==> src/rtl/multicycle_step_sequencer_if.sv <==
// Fetch/step bus between the multicycle step sequencer (slave) and its memory/decoder side (master).
interface multicycle_step_sequencer_if #(
  parameter int CNT_W  = 3,
  parameter int OPID_W = 6
);
  logic [15:0]       Ins;
  logic              Ins_valid;
  logic [CNT_W-1:0]  Cnt;
  logic [4:0]        InsM;
  logic [1:0]        InsL;
  logic [OPID_W-1:0] OpID;
  logic              Buff_PC;
  logic              Halted;
  logic              IllegalOp;

  modport master (
    output Ins, Ins_valid,
    input  Cnt, InsM, InsL, OpID, Buff_PC, Halted, IllegalOp
  );

  modport slave (
    input  Ins, Ins_valid,
    output Cnt, InsM, InsL, OpID, Buff_PC, Halted, IllegalOp
  );
endinterface

==> src/rtl/multicycle_step_sequencer.sv <==
// Step counter + instruction register for the multicycle RISC controller.
// Optional feature macro: SEQ_ILLEGAL_TRAP_EN (illegal encodings stop the core in a TRAP state).
module multicycle_step_sequencer #(
  parameter int CNT_W  = 3,
  parameter int OPID_W = 6
) (
  input  logic                          clk,
  input  logic                          Rst_n,
  multicycle_step_sequencer_if.slave    bus
);
  localparam logic [1:0] ST_RUN  = 2'd0;
  localparam logic [1:0] ST_HALT = 2'd1;
`ifdef SEQ_ILLEGAL_TRAP_EN
  localparam logic [1:0] ST_TRAP = 2'd2;
`endif

  localparam logic [CNT_W-1:0]  CNT_FETCH  = CNT_W'(0);
  localparam logic [CNT_W-1:0]  CNT_WAIT   = CNT_W'(1);
  localparam logic [CNT_W-1:0]  CNT_EXEC   = CNT_W'(2);
  localparam logic [OPID_W-1:0] OP_HLT     = OPID_W'(6'h19);
  localparam logic [OPID_W-1:0] OP_ILLEGAL = {OPID_W{1'b1}};

  logic [1:0]        state_reg,   state_next;
  logic [CNT_W-1:0]  cnt_reg,     cnt_next;
  logic [15:0]       ir_reg,      ir_next;
  logic [OPID_W-1:0] opid_reg,    opid_next;
  logic [CNT_W-1:0]  last_reg,    last_next;
  logic              halted_reg,  halted_next;
  logic              illegal_reg, illegal_next;

  logic [OPID_W-1:0] dec_opid;
  logic [CNT_W-1:0]  dec_last;
  logic              is_hlt;
  logic              unused_ir;

  // Op index from the major opcode, low-bit function field and branch condition field.
  function automatic logic [5:0] decode_op(input logic [4:0] m, input logic [1:0] l, input logic [2:0] c);
    logic [5:0] op;
    op = 6'h3F;
    case (m)
      5'b00000: op = 6'h07 + {4'b0000, l};
      5'b00001: op = 6'h01;
      5'b00010: op = 6'h02;
      5'b00011: op = 6'h03;
      5'b00100: if (l == 2'b00) op = 6'h04;
      5'b00101: op = 6'h05;
      5'b00110: begin
        if (l == 2'b00)      op = 6'h06;
        else if (l == 2'b01) op = 6'h0B;
      end
      5'b00111: op = 6'h0C;
      5'b01000: op = 6'h0D;
      5'b01011: op = 6'h0E;
      5'b11000: begin
        case (c)
          3'b011:  op = 6'h0F;
          3'b010:  op = 6'h10;
          3'b001:  op = 6'h11;
          3'b000:  op = 6'h12;
          default: op = 6'h3F;
        endcase
      end
      5'b11001: op = 6'h13;
      5'b10000: op = 6'h14;
      5'b10001: op = 6'h15;
      5'b10010: op = 6'h16;
      5'b10011: op = 6'h17;
      5'b11100: begin
        if (l == 2'b00)      op = 6'h18;
        else if (l == 2'b01) op = 6'h19;
      end
      default:  op = 6'h3F;
    endcase
    return op;
  endfunction

  function automatic logic [2:0] last_step(input logic [5:0] op);
    case (op)
      6'h03, 6'h04: return 3'd4;
      6'h01, 6'h02, 6'h05, 6'h06, 6'h07, 6'h08, 6'h09, 6'h0A,
      6'h0C, 6'h0D, 6'h0E, 6'h15, 6'h16: return 3'd3;
      default: return 3'd2;
    endcase
  endfunction

  assign dec_opid = OPID_W'(decode_op(bus.Ins[15:11], bus.Ins[1:0], bus.Ins[10:8]));
  assign dec_last = CNT_W'(last_step(decode_op(bus.Ins[15:11], bus.Ins[1:0], bus.Ins[10:8])));
  assign is_hlt   = (opid_reg == OP_HLT);
  // Only the opcode fields of IR leave the block; the middle bits are kept for completeness.
  assign unused_ir = ^ir_reg[10:2];

  always_comb begin
    state_next   = state_reg;
    cnt_next     = cnt_reg;
    ir_next      = ir_reg;
    opid_next    = opid_reg;
    last_next    = last_reg;
    halted_next  = halted_reg;
    illegal_next = 1'b0;
    if (state_reg == ST_RUN) begin
      if (cnt_reg == CNT_FETCH) begin
        cnt_next = CNT_WAIT;
      end else if (cnt_reg == CNT_WAIT) begin
        if (bus.Ins_valid) begin
          ir_next      = bus.Ins;
          opid_next    = dec_opid;
          last_next    = dec_last;
          illegal_next = (dec_opid == OP_ILLEGAL);
          cnt_next     = CNT_EXEC;
        end
      end else if (cnt_reg >= last_reg) begin
        cnt_next = CNT_FETCH;
        if (is_hlt) begin
          state_next  = ST_HALT;
          halted_next = 1'b1;
        end
`ifdef SEQ_ILLEGAL_TRAP_EN
        else if (opid_reg == OP_ILLEGAL) begin
          state_next  = ST_TRAP;
          halted_next = 1'b1;
        end
`endif
      end else begin
        cnt_next = cnt_reg + CNT_W'(1);
      end
    end
  end

  always_ff @(posedge clk or negedge Rst_n) begin
    if (!Rst_n) begin
      state_reg   <= ST_RUN;
      cnt_reg     <= '0;
      ir_reg      <= '0;
      opid_reg    <= '0;
      last_reg    <= '0;
      halted_reg  <= 1'b0;
      illegal_reg <= 1'b0;
    end else begin
      state_reg   <= state_next;
      cnt_reg     <= cnt_next;
      ir_reg      <= ir_next;
      opid_reg    <= opid_next;
      last_reg    <= last_next;
      halted_reg  <= halted_next;
      illegal_reg <= illegal_next;
    end
  end

  // HLT (and a trapping illegal op) must not advance the PC on its last step.
  assign bus.Buff_PC = (state_reg == ST_RUN) && (cnt_reg >= CNT_EXEC) && (cnt_reg == last_reg) && !is_hlt
`ifdef SEQ_ILLEGAL_TRAP_EN
                       && (opid_reg != OP_ILLEGAL)
`endif
                       ;
  assign bus.Cnt       = cnt_reg;
  assign bus.InsM      = ir_reg[15:11];
  assign bus.InsL      = ir_reg[1:0];
  assign bus.OpID      = opid_reg;
  assign bus.Halted    = halted_reg;
  assign bus.IllegalOp = illegal_reg;
endmodule

==> src/flat_wrapper.sv <==
// flat-port wrapper written by rule: the top's interface ports become plain ports
module multicycle_step_sequencer_flat 
#(
  parameter int CNT_W  = 3,
  parameter int OPID_W = 6
)
  (clk, Rst_n, bus_Ins, bus_Ins_valid, bus_Cnt, bus_InsM, bus_InsL, bus_OpID, bus_Buff_PC, bus_Halted, bus_IllegalOp);
  multicycle_step_sequencer_if #(.CNT_W(CNT_W), .OPID_W(OPID_W)) bus_i ();
  input  logic clk;
  input  logic Rst_n;
  input wire logic [$bits(bus_i.Ins)-1:0] bus_Ins;
  input wire logic [$bits(bus_i.Ins_valid)-1:0] bus_Ins_valid;
  output wire logic [$bits(bus_i.Cnt)-1:0] bus_Cnt;
  output wire logic [$bits(bus_i.InsM)-1:0] bus_InsM;
  output wire logic [$bits(bus_i.InsL)-1:0] bus_InsL;
  output wire logic [$bits(bus_i.OpID)-1:0] bus_OpID;
  output wire logic [$bits(bus_i.Buff_PC)-1:0] bus_Buff_PC;
  output wire logic [$bits(bus_i.Halted)-1:0] bus_Halted;
  output wire logic [$bits(bus_i.IllegalOp)-1:0] bus_IllegalOp;
  assign bus_i.Ins = bus_Ins;
  assign bus_i.Ins_valid = bus_Ins_valid;
  assign bus_Cnt = bus_i.Cnt;
  assign bus_InsM = bus_i.InsM;
  assign bus_InsL = bus_i.InsL;
  assign bus_OpID = bus_i.OpID;
  assign bus_Buff_PC = bus_i.Buff_PC;
  assign bus_Halted = bus_i.Halted;
  assign bus_IllegalOp = bus_i.IllegalOp;
  multicycle_step_sequencer #(.CNT_W(CNT_W), .OPID_W(OPID_W)) u_core (.clk(clk), .Rst_n(Rst_n), .bus(bus_i));
endmodule
==> config.mk <==
export PLATFORM = asap7
export DESIGN_NAME = multicycle_step_sequencer_flat
export DESIGN_NICKNAME = d
export VERILOG_FILES = /design/src/rtl/multicycle_step_sequencer_if.sv /design/src/rtl/multicycle_step_sequencer.sv /design/src/flat_wrapper.sv
export SDC_FILE = /design/constraint.sdc
export NUM_CORES = 1
export LEC_CHECK = 0
export ABC_AREA = 1
export BUFFER_PORTS_ARGS = -buffer_cell BUFx2_ASAP7_75t_R
export CORE_ASPECT_RATIO = 1.5
export CORE_MARGIN = 1.5
export CORE_UTILIZATION = 26
export CORNER = BC
export CTS_CLUSTER_DIAMETER = 40
export DETAILED_ROUTE_END_ITERATION = 10
export HOLD_SLACK_MARGIN = 12.0
export PLACE_DENSITY = 0.48
export SETUP_SLACK_MARGIN = 15.0
export SLEW_MARGIN = 0
export SYNTH_ARGS = -nofsm -noshare
export SYNTH_HDL_FRONTEND = slang
export SYNTH_SLANG_ARGS = --single-unit
==> constraint.sdc <==
# times in ps, capacitances in fF
create_clock -name clk -period 265 [get_ports clk]
set_clock_uncertainty 10 [all_clocks]
set_input_delay 26.5 -clock clk [delete_from_list [all_inputs] [get_ports clk]]
set_output_delay 26.5 -clock clk [all_outputs]
set_load 0.5 [all_outputs]
# Word level (Yosys, flattened, before mapping)
# Memories as Yosys holds them, arrays and structs flattened.
# Index checks and enable logic that the tools add are counted.
# Widths: inputs -> output; s select.
dict set report classes {
  addsub 2
  order_cmp 2
  eq_ne 25
  n_mux 16
  n_bitwise 2
  reduce_logical 12
}
# op n
set ops {}
lappend ops {{$pmux 6 s17} 1}
lappend ops {{$eq 5x5->1 const B} 7}
lappend ops {{$mux 6} 5}
lappend ops {{$pmux 6 s4} 1}
lappend ops {{$eq 5x3->1 const B} 4}
lappend ops {{$mux 3} 5}
lappend ops {{$eq 5x2->1 const B} 2}
lappend ops {{$eq 5x4->1 const B} 2}
lappend ops {{$eq 3x1->1 const B} 2}
lappend ops {{$eq 3x2->1 const B} 2}
lappend ops {{$eq 6x5->1 const B} 1}
lappend ops {{$eq 6x6->1 const B} 1}
lappend ops {{$logic_not 3->1} 2}
lappend ops {{$eq 5x1->1 const B} 1}
lappend ops {{$logic_not 5->1} 1}
lappend ops {{$reduce_and 5->1} 1}
lappend ops {{$add 3x2->4 const A} 1}
lappend ops {{$logic_not 2->1} 2}
lappend ops {{$mux 1} 4}
lappend ops {{$reduce_and 4->1} 1}
lappend ops {{$add 3x1->3 const B} 1}
lappend ops {{$eq 3x3->1} 1}
lappend ops {{$ge 3x2->1 const B} 1}
lappend ops {{$ge 3x3->1} 1}
lappend ops {{other kinds (6)} 9}
dict set report word_totals {
  ff_bits 30
  romBits 96
  in_bits 19
  output_inout_bits 19
  word_cells 66
  mem_count 1
}
# memory depth width rd rd_ports_with_merged_regs write_ports line
set memory_table {}
lappend memory_table {{(no name shown)} 32 3 1 0 0 multicycle_step_sequencer.sv:78} ;# case (op)

# Longest topological paths before layout
# Gate-level depths: netlist of run 1.
dict set report logic_depth {
  depth_word 9
  depth_mapped 14
  depth_no_buf 13
}

# Worst setup path after synthesis of run 1
# Ideal clock, no wire load.
dict set report synth_timing {
  path_type {input-to-reg}
  startpoint {in bus_Ins[11]}
  endpoint {reg u_core.last_reg[2]}
  setup_ps 15.0
  arrival_ps 180.5
  t_required_ps 240.0
  setup_slack_ps 59.5
  cell_stages 13
  path_buffers 1
  cell_sequence {BUFx8 > NOR2x2 > NAND3x2 > NAND2x2 > NOR2x2 > NAND2x2 > NOR2x2 > NOR2x2 > INVx4 > NOR2x2 > INVx2 > NAND2x1 > AOI21x1}
}
dict set report synth_via {
  elab_chain_cells 4
  word_cells_on_any_way 20
  classes_between {16 x eq/ne; 2 x mux; 1 x reduce/logical; 1 x memory}
}
# item line
set synth_rtl {}
lappend synth_rtl {{from (decl)} flat_wrapper.sv:11} ;# input wire logic [$bits(bus_i.Ins)-1:0] bus_Ins;
lappend synth_rtl {{$eq 5x5->1 (tied with other cells)} multicycle_step_sequencer.sv:40} ;# case (m)
lappend synth_rtl {{$pmux 6 s17 *} multicycle_step_sequencer.sv:40}
lappend synth_rtl {{$mem_v2 32x3} -}
lappend synth_rtl {{$mux 3 *} multicycle_step_sequencer.sv:78}
lappend synth_rtl {{to (signal assigned)} multicycle_step_sequencer.sv:143} ;# last_reg <= last_next;
lappend synth_rtl {{to (decl)} multicycle_step_sequencer.sv:27} ;# logic [CNT_W-1:0] last_reg, last_next;
# Mark *: on every way between the ends. The rest lies on a longest branch, timed or not.
# A chain may end at the register's enable or synchronous reset.

# Worst setup path after layout of run 1
dict set report layout_timing {
  startpoint {reg u_core.cnt_reg[1], in the netlist u_core.bus.Cnt[1]}
  endpoint {out bus_Buff_PC}
}
dict set report layout_via {
  elab_chain_cells 4
  word_cells_on_any_way 5
  classes_between {1 x order compare; 1 x eq/ne; 3 x reduce/logical}
}
# item line
set layout_rtl {}
lappend layout_rtl {{from (decl)} multicycle_step_sequencer.sv:24} ;# logic [CNT_W-1:0] cnt_reg, cnt_next;
lappend layout_rtl {{from (signal assigned)} multicycle_step_sequencer.sv:140} ;# cnt_reg <= cnt_next;
lappend layout_rtl {{$ge 3x2->1} multicycle_step_sequencer.sv:150} ;# assign bus.Buff_PC = (state_reg == ST_RUN) && (cnt_reg >= CNT_EXEC) && (cnt_reg == last_reg) && !is_hlt
lappend layout_rtl {{$logic_and 1x1->1} multicycle_step_sequencer.sv:150}
lappend layout_rtl {{$logic_and 1x1->1 * (2 in series)} multicycle_step_sequencer.sv:150}
lappend layout_rtl {{to (decl)} flat_wrapper.sv:17} ;# output wire logic [$bits(bus_i.Buff_PC)-1:0] bus_Buff_PC;
# Marks and branches as above.

==> flow_summary.json, run 1 <==
{
  "use_m4_pct": 0.488,
  "finalCritPeriodShare_pct": 83.0,
  "arrival_ps": 183,
  "drv_slew": 0,
  "dp_hpwl_um": 493,
  "core_sq_um": 113,
  "cp.required_ps": 229,
  "rrSetupSlack_ps": 49,
  "slew_headroom_pct": 76.8,
  "cts_tree": "done",
  "grtUsagem2_pct": 7.21,
  "largest_reg_flops": 7,
  "synthCells": 237,
  "r2r_end": "u_core.bus.OpID[3]$_DFFE_PN0P_",
  "outcome": "completed",
  "startpoint_type": "flip-flop",
  "grt_use_m3_pct": 9.01,
  "slowest_stage": "DFFASRHQNx1",
  "p_per_area_mw_per_mm2": 19900,
  "fp.dieH_um": 16.1,
  "setup_violations": 0,
  "n_antenna_cell": 0,
  "die_area_sq_um": 190,
  "r2r_cells": 6,
  "grt_max_degree": 22,
  "synth_warnings": 1,
  "crit_chain": "INVx1 > AO21x1 > OA211x2 > AND4x1 > BUFx2",
  "hold_violations": 0,
  "vias": 1940,
  "min_path_cells": 3,
  "hold_buffers": 12,
  "overflow": 0,
  "fillers": 612,
  "power_leakage_uw": 0.0187,
  "drive_gt1_share_pct": 33.2,
  "fmax_mhz": 4550,
  "synth_area_sq_um": 29.9,
  "cp_max_fo": 5,
  "clkSlewWorstSetupHoldPaths_ps": 17,
  "clkLatencyLatePin_ps": 39,
  "vias_per_cell": 4.92,
  "yosysUniqueCellTypes": 34,
  "io_buffer_count": 31,
  "seq_area_frac_synth_pct": 26.6,
  "avgSynthCellArea_sq_um": 0.126,
  "worstSetupPathType": "reg2out",
  "ys_async_sr_fraction_pct": 100,
  "cts.sinks": 21,
  "initialDrtViolationCount": 12,
  "max_cap_violations": 0,
  "first_global_vias": 1995,
  "start_util_pct": 26.5,
  "critPathMaxStageDelay_ps": 53,
  "min_period_ps": 220,
  "cp-end-kind": "output port",
  "rows": 48,
  "grt_pass1_wl_um": 942,
  "drt-total-wl_um": 556,
  "fp.dieW_um": 11.8,
  "drc": 0,
  "ys.flop_type": "DFFASRHQNx1",
  "cts_setup_buffers": 0,
  "nNetsFinal": 318,
  "area_growth_pct": 20.2,
  "busiest_layer": "M3",
  "place_congestion": 0.490,
  "vdd_drop_max_v": 0.00340,
  "yosys_register_bits": 21,
  "h-tree-depth": 1,
  "rsz0062_at_grt": "false",
  "ant_nets": 0,
  "fin_setup_tns_ps": 0,
  "io_pins": 38,
  "wl_per_cell_um": 1.41,
  "cts_buffers": 3,
  "holdPathEnd": "u_core.ir_reg[12]$_DFFE_PN0P_",
  "first_pass_iters": 2,
  "reg2reg_from": "u_core.bus.Cnt[0]$_DFFE_PN0P_",
  "ctsRootBufferMaster": "BUFx4",
  "worstHoldStart": "bus_Ins[12]",
  "worstHoldPathType": "in2reg",
  "worst_slew_pin_slew_ps": 74.3,
  "ctsResizeCount": 0,
  "fin_util_pct": 31.9,
  "clk_path_buf_depth": 2,
  "grtUsageTotal_pct": 3.86
}
==> power breakdown <==
group | internal [uW] | total [uW] | switching [uW]
Clock | 32.1 | 68.3 | 36.2
Combinational | 195 | 390 | 195
Sequential | 204 | 255 | 51.4
==> worst max path at each step <==
stage / start / end / slack [ps] / depth (start not counted)
2_1_floorplan: bus_Ins[11] / u_core.last_reg[2]$_DFFE_PN0P_ / 59 / 13
3_3_place_gp: bus_Ins[15] / u_core.last_reg[2]$_DFFE_PN0P_ / 28 / 13
3_5_place_dp: bus_Ins[15] / u_core.last_reg[2]$_DFFE_PN0P_ / 27 / 13
4_1_cts: u_core.bus.Cnt[1]$_DFFE_PN0P_ / bus_Buff_PC / 44 / 5
5_1_grt: u_core.bus.Cnt[0]$_DFFE_PN0P_ / u_core.bus.OpID[3]$_DFFE_PN0P_ / 37 / 6
6_report: u_core.bus.Cnt[1]$_DFFE_PN0P_ / bus_Buff_PC / 45 / 5
==> per-layer routing <==
layer | up-vias | wire, um
M1 | 832 | -
M2 | 1036 | 193
M3 | 50 | 320
M4 | 22 | 17
M5 | 0 | 25
M6 | 0 | 0
M7 | - | 0
==> placed cells by master, fill, tap and decap left out, types with 2 or more instances in the layout <==
cell | netlist | routed
AND2x2 | 5 | 5
AND3x1 | 5 | 5
AND4x1 | 3 | 3
AO21x1 | 17 | 17
AOI21x1 | 8 | 8
BUFx2 | 0 | 44
BUFx4 | 0 | 3
DFFASRHQNx1 | 21 | 21
INVx1 | 38 | 38
INVx2 | 3 | 3
NAND2x1 | 28 | 28
NAND2x2 | 10 | 10
NAND3x1 | 7 | 7
NAND3x2 | 3 | 3
NOR2x1 | 36 | 36
NOR2x2 | 11 | 11
NOR3x1 | 4 | 4
NOR3x2 | 2 | 2
OA211x2 | 2 | 2
OA21x2 | 5 | 5
OAI21x1 | 8 | 8
OR2x2 | 2 | 2
TIEHIx1 | 1 | 21
XOR2x2 | 2 | 2
==> synth_stat cells (4+ instances only) <==
cell type / n / area, sq um
OA21x2: 5 / 0.510
NAND2x1: 28 / 2.45
BUFx6f: 4 / 0.583
NAND2x2: 10 / 1.46
AOI21x1: 8 / 0.933
OAI21x1: 8 / 0.933
AO21x1: 17 / 1.49
DFFASRHQNx1: 21 / 7.96
NOR3x1: 4 / 0.642
AND3x1: 5 / 0.437
NAND3x1: 7 / 1.12
NOR2x1: 36 / 3.15
AND2x2: 5 / 0.437
INVx1: 38 / 1.66
NOR2x2: 11 / 1.60
==> per-stage QoR <==
step | instance area [sq um] | total power, uW | std cells | hold WS [ps] | setup WS, ps
global placement | 34.6 | 649 | 378 | 26.3 | 28.4
global route | 35.9 | 749 | 394 | 13.8 | 37.3
floorplan | 30.7 | 564 | 257 | -0.403 | 59.5
detailed placement | 34.6 | 651 | 378 | 26.3 | 27.3
CTS | 35.9 | 724 | 394 | 13.6 | 43.9
finish | 35.9 | 714 | 394 | 14.4 | 45.1
==> logic make-up (layout without fill, tap and decap cells) <==
kind of cell | count (synthesis) | in the layout | share of synthesized area [%]
AND/OR/NAND/NOR | 117 | 117 | 44.7
other | 1 | 21 | 0.146
flip-flops | 21 | 21 | 26.6
buffers and inverters | 52 | 93 | 11.7
AO/OA/AOI/OAI | 44 | 44 | 15.7
XOR/XNOR | 2 | 2 | 1.07
==> worst max-delay path: cells and delay by family (launching register included) <==
| kind | cells | cell delay (ps) |
|---|---|---|
| buffers and inverters | 2 | 37 |
| AO/OA/AOI/OAI | 2 | 34 |
| AND/OR/NAND/NOR | 1 | 19 |
| flip-flops | 1 | 53 |
==> cell type report <==
type | instances | area (sq um) | area share, %
repair buffers | 45 | 3.37 | 9.38
inverters | 44 | 2.10 | 5.85
multi-input cells | 163 | 18.4 | 51.2
flip-flops and latches | 21 | 7.96 | 22.2
clock buffers | 4 | 0.379 | 1.06
tie cells | 21 | 0.919 | 2.56
well taps | 96 | 2.80 | 7.80
Power figures use the tool's default switching activity.
==> inputs of run 2 (changes only) <==
- clock period: 265 -> 225 ps (I/O delays scaled with it)
==> run 2 against run 1 <==
Compared with the run above:
- setup slack got worse by 23 ps
- routed wire length increased by 2.5%
- flip-flop and latch count unchanged
- cell count increased by 5.1%
- hold slack got worse by 3.4 ps
- combinational power increased by 26%
- utilization increased by 1.6 points
- highest routed layer unchanged
- sequential share of layout area decreased by 1.1 points
- critical endpoint unchanged
- largest power group unchanged
- first-iteration DRC count decreased by 17%
- clock power increased by 19%
- total power increased by 21%
- largest cell class unchanged
==> flow_summary.json, run 2 (synthesis results as in run 1) <==
{
  "drive_gt1_share_pct": 37.4,
  "netSwitchingFraction_pct": 38.9,
  "clkLatencyLatePin_ps": 39,
  "drv_slew": 0,
  "placedInstanceArea_sq_um": 36.2,
  "vias": 2038,
  "layout_commonest_cell": "BUFx2",
  "ctsRootBufferMaster": "BUFx4",
  "cp_max_fo": 5,
  "h-tree-depth": 1,
  "clkSlewWorstSetupHoldPaths_ps": 19,
  "nNetsFinal": 338,
  "vias_per_cell": 4.92,
  "worstSetupPathType": "reg2out",
  "first_pass_iters": 2,
  "outcome": "completed",
  "grt_max_degree": 22,
  "multi_input_area_sq_um": 18.4,
  "final_cell_mix": "45 x BUFx2, 38 x INVx1, 36 x NOR2x1, 28 x NAND2x1",
  "regArea_sq_um": 7.96,
  "r2r_cells": 6,
  "place_inst": 395,
  "clk_path_buf_depth": 2,
  "wl_per_cell_um": 1.38,
  "max_cap_violations": 0,
  "start_util_pct": 26.5,
  "fin_setup_tns_ps": 0,
  "largest_reg_flops": 7,
  "fp.dieH_um": 16.1,
  "cts_buffers": 3,
  "fin_util_pct": 33.4,
  "grtUsageTotal_pct": 3.98,
  "fmax_mhz": 4930,
  "worstHoldPathType": "in2async",
  "sequentialPowerShare_pct": 33.7,
  "power_leakage_uw": 0.0205,
  "final-instance-count-excl-fill": 414,
  "cp.required_ps": 193,
  "n_antenna_cell": 0,
  "io_buffer_count": 31,
  "p_comb_share_pct": 56.9,
  "overflow": 0,
  "io_pins": 38,
  "p_per_area_mw_per_mm2": 23000,
  "grt_pass1_wl_um": 982,
  "reg2reg_from": "u_core.bus.Cnt[1]$_DFFE_PN0P_",
  "power.internal_uw": 529,
  "startpoint_type": "flip-flop",
  "p_switching_uw": 337,
  "first_global_vias": 2103,
  "ctsResizeCount": 0,
  "arrival_ps": 170,
  "clock_power_share_pct": 9.4,
  "ant_nets": 0,
  "cts.sinks": 21,
  "design_area_sq_um": 37.7,
  "fillers": 609,
  "vdd_drop_max_v": 0.00381,
  "drc": 0,
  "rows": 48,
  "slew_headroom_pct": 76.8,
  "area_growth_pct": 26.2,
  "rsz0062_at_grt": "false",
  "place_congestion": 0.490,
  "cts_tree": "done",
  "die_area_sq_um": 190,
  "core_sq_um": 113,
  "dp_hpwl_um": 509,
  "min_period_ps": 203,
  "hold_violations": 0,
  "worst_slew_pin_slew_ps": 74.3,
  "drt-total-wl_um": 570,
  "fp.dieW_um": 11.8,
  "r2r_end": "u_core.last_reg[0]$_DFFE_PN0P_",
  "initialDrtViolationCount": 10,
  "cp-end-kind": "output port",
  "setup_violations": 0,
  "rrSetupSlack_ps": 32,
  "finalCritPeriodShare_pct": 90.1
}
-- run 2: what timing repair did --
action / in CTS / in global routing
hold buffers: 13 / 0
endpoints found under the setup margin: 1 / 0
endpoints found under the hold margin: 27 / 0
setup buffers: 2 / 0
-- run 2: per-stage QoR --
step	hold slack, ps	setup WS [ps]	power [uW]
2_1_floorplan	-4.40	23.5	664
3_3_place_gp	22.3	-2.32	782
3_5_place_dp	22.6	-4.25	784
4_1_cts	12.4	21.7	879
5_1_grt	12.9	15.7	912
6_report	11.0	22.3	866
-- run 2: per-layer routing --
layer / global-route usage, % / routed length [um]
M4: 0.424 / 15
M7: 0 / 0
M5: 1.80 / 28
M3: 9.44 / 324
M6: 0 / 0
M2: 7.34 / 202
-- run 2: cell type report --
class / instances / area share, %
multi-input combinational: 163 / 48.7
sequential: 21 / 21.1
timing repair buffer: 65 / 13.7
tap: 96 / 7.43
inverter: 44 / 5.57
tie: 21 / 2.44
clock buffer: 4 / 1.01
-- run 2: power by group through the flow --
stage / Combinational (uW) / Sequential, uW / Clock (uW)
CTS: 502 / 293 / 83.9
global placement: 480 / 302 / 0
global route: 526 / 298 / 88.2
finish: 493 / 292 / 81.5
detailed placement: 482 / 302 / 0
floorplan: 366 / 298 / 0
-- run 2: worst max-delay path by stage --
stage	startpoint	to	cells after the start
3_5_place_dp	bus_Ins[11]	u_core.last_reg[2]$_DFFE_PN0P_	13
4_1_cts	u_core.bus.Cnt[1]$_DFFE_PN0P_	bus_Buff_PC	5
2_1_floorplan	bus_Ins[11]	u_core.last_reg[2]$_DFFE_PN0P_	13
3_3_place_gp	bus_Ins[11]	u_core.last_reg[2]$_DFFE_PN0P_	13
5_1_grt	u_core.bus.Cnt[1]$_DFFE_PN0P_	bus_Buff_PC	5
6_report	u_core.bus.Cnt[1]$_DFFE_PN0P_	bus_Buff_PC	5
-- run 2: worst max-delay path: stages, from the launching register on --
cell	delay, ps
DFFASRHQNx1	45
INVx1	19
AO21x1	15
OA211x2	19
AND4x1	20
BUFx2	13
==> inputs of run 3 (changes only) <==
- RECOVER_POWER: default -> 100
==> run 3 against run 2 <==
Compared with the run above:
- maximum frequency shrank 2.2%
- largest power group unchanged
- non-clock buffer count is the same
- clock power is essentially flat
- setup slack lost 4.6 ps
- highest routed layer unchanged
- total power shrank 0.53%
- die area is the same
- cell count is the same
- register-to-register slack lost 11 ps
- sequential power is essentially flat
- routed wire length grew 0.53%
- clock-buffer cell count is the same
==> flow_summary.json, run 3 (synthesis results as in run 1) <==
{
  "outcome": "completed",
  "cts_buffers": 3,
  "grtUsageTotal_pct": 3.98,
  "vias": 2050,
  "fp.dieW_um": 11.8,
  "worst_slew_pin_slew_ps": 74.4,
  "slew_headroom_pct": 76.8,
  "wl_per_cell_um": 1.38,
  "first_global_vias": 2103,
  "critPathLaunch": "bus_Ins[11]",
  "final-instance-count-excl-fill": 414,
  "die_area_sq_um": 190,
  "cts.sinks": 21,
  "finalPower_uw": 861,
  "vdd_drop_max_v": 0.00379,
  "grt_pass1_wl_um": 982,
  "ctsRootBufferMaster": "BUFx4",
  "min_period_ps": 207,
  "hold_violations": 0,
  "fillers": 611,
  "rsz0062_at_grt": "false",
  "regArea_sq_um": 7.96,
  "cts_tree": "done",
  "area_growth_pct": 25.4,
  "arrival_ps": 223,
  "clkSlewWorstSetupHoldPaths_ps": 19,
  "fmax_mhz": 4820,
  "wl_m3_um": 327,
  "final_cell_mix": "49 x BUFx2, 38 x INVx1, 37 x NOR2x1, 30 x NAND2x1",
  "clkLatencyLatePin_ps": 39,
  "n_antenna_cell": 0,
  "drt-total-wl_um": 573,
  "grt_max_degree": 22,
  "h-tree-depth": 1,
  "io_buffer_count": 31,
  "dp_hpwl_um": 509,
  "power_leakage_uw": 0.0202,
  "worstHoldPathType": "in2async",
  "cp-end-kind": "flip-flop",
  "vias_per_cell": 4.95,
  "startpoint_type": "input port",
  "p_per_area_mw_per_mm2": 23000,
  "core_sq_um": 113,
  "first_pass_iters": 2,
  "layout_commonest_cell": "BUFx2",
  "reg2reg_from": "u_core.bus.Cnt[1]$_DFFE_PN0P_",
  "start_util_pct": 26.5,
  "multi_input_area_sq_um": 18.2,
  "rows": 48,
  "routed.top_layer": "M5",
  "max_cap_violations": 0,
  "finalCritPeriodShare_pct": 92.1,
  "wl_m2_um": 202,
  "cp_max_fo": 9,
  "overflow": 0,
  "clk_path_buf_depth": 2,
  "setup_violations": 0,
  "ant_nets": 0,
  "fp.dieH_um": 16.1,
  "worstSetupPathType": "in2reg",
  "initialDrtViolationCount": 10,
  "timing.hold.ws_ps": 11.0,
  "nNetsFinal": 338,
  "place_congestion": 0.490,
  "place_inst": 395,
  "cp.required_ps": 241,
  "largest_reg_flops": 7,
  "drv_slew": 0,
  "drc": 0,
  "io_pins": 38,
  "drive_gt1_share_pct": 36.5,
  "wl_m4_um": 15
}
-- run 3: final cells by class --
class	instances	area share [%]
Multi-Input combinational cell	163	48.6
Sequential cell	21	21.3
Timing Repair Buffer	65	13.6
Tap cell	96	7.47
Inverter	44	5.61
Tie cell	21	2.45
Clock buffer	4	1.01
-- run 3: worst max-delay path, cell delays in order --
cell	delay, ps
BUFx2	11
BUFx2	25
NAND2x1	27
NOR2x2	15
NAND2x1	19
NAND3x1	20
NOR2x2	16
NOR2x1	20
INVx4	11
NOR2x2	10
INVx2	7
NAND2x1	7
AOI21x1	9
-- run 3: worst paths after layout --
kind,endpoint,cells after the start,slack (ps)
min in group clk,u_core.ir_reg[11]$_DFFE_PN0P_,3,12
min,u_core.bus.OpID[5]$_DFFE_PN0P_,4,11
max,u_core.last_reg[2]$_DFFE_PN0P_,13,18
max in group asynchronous,u_core.ir_reg[14]$_DFFE_PN0P_,4,172
min reg2reg,u_core.bus.OpID[3]$_DFFE_PN0P_,1,33
max reg2reg,u_core.last_reg[0]$_DFFE_PN0P_,6,21
-- run 3: through the flow --
stage / area, sq um / TNS (ps) / setup WS [ps] / util [%]
after floorplan: 30.7 / 0 / 23.5 / -
after global placement: 36.2 / -2.32 / -2.32 / 32.1
after detailed placement: 36.2 / -4.25 / -4.25 / 32.1
after CTS: 37.7 / 0 / 21.7 / 33.4
after global routing: 37.5 / 0 / 7.94 / 33.2
final: 37.5 / 0 / 17.7 / 33.2
-- run 3: per-layer routing --
metal	GRT usage, %	up-vias
M7	0	-
M6	0	0
M5	1.80	0
M4	0.424	22
M3	9.44	51
M2	7.34	1105
M1	-	872
-- run 3: power by group --
part / internal (uW) / leakage, uW / switching (uW)
registers: 240 / 0.00242 / 51.7
logic: 248 / 0.0175 / 240
clock network: 37.8 / 0.000272 / 43.5
-- run 3: repair_timing --
| action | 4_1_cts | 5_1_grt |
|---|---|---|
| endpoints found under the hold margin | 27 | 0 |
| gates resized for setup | 0 | 0 |
| setup buffers | 2 | 0 |
| hold buffers | 13 | 0 |
| endpoints found under the setup margin | 1 | 0 |
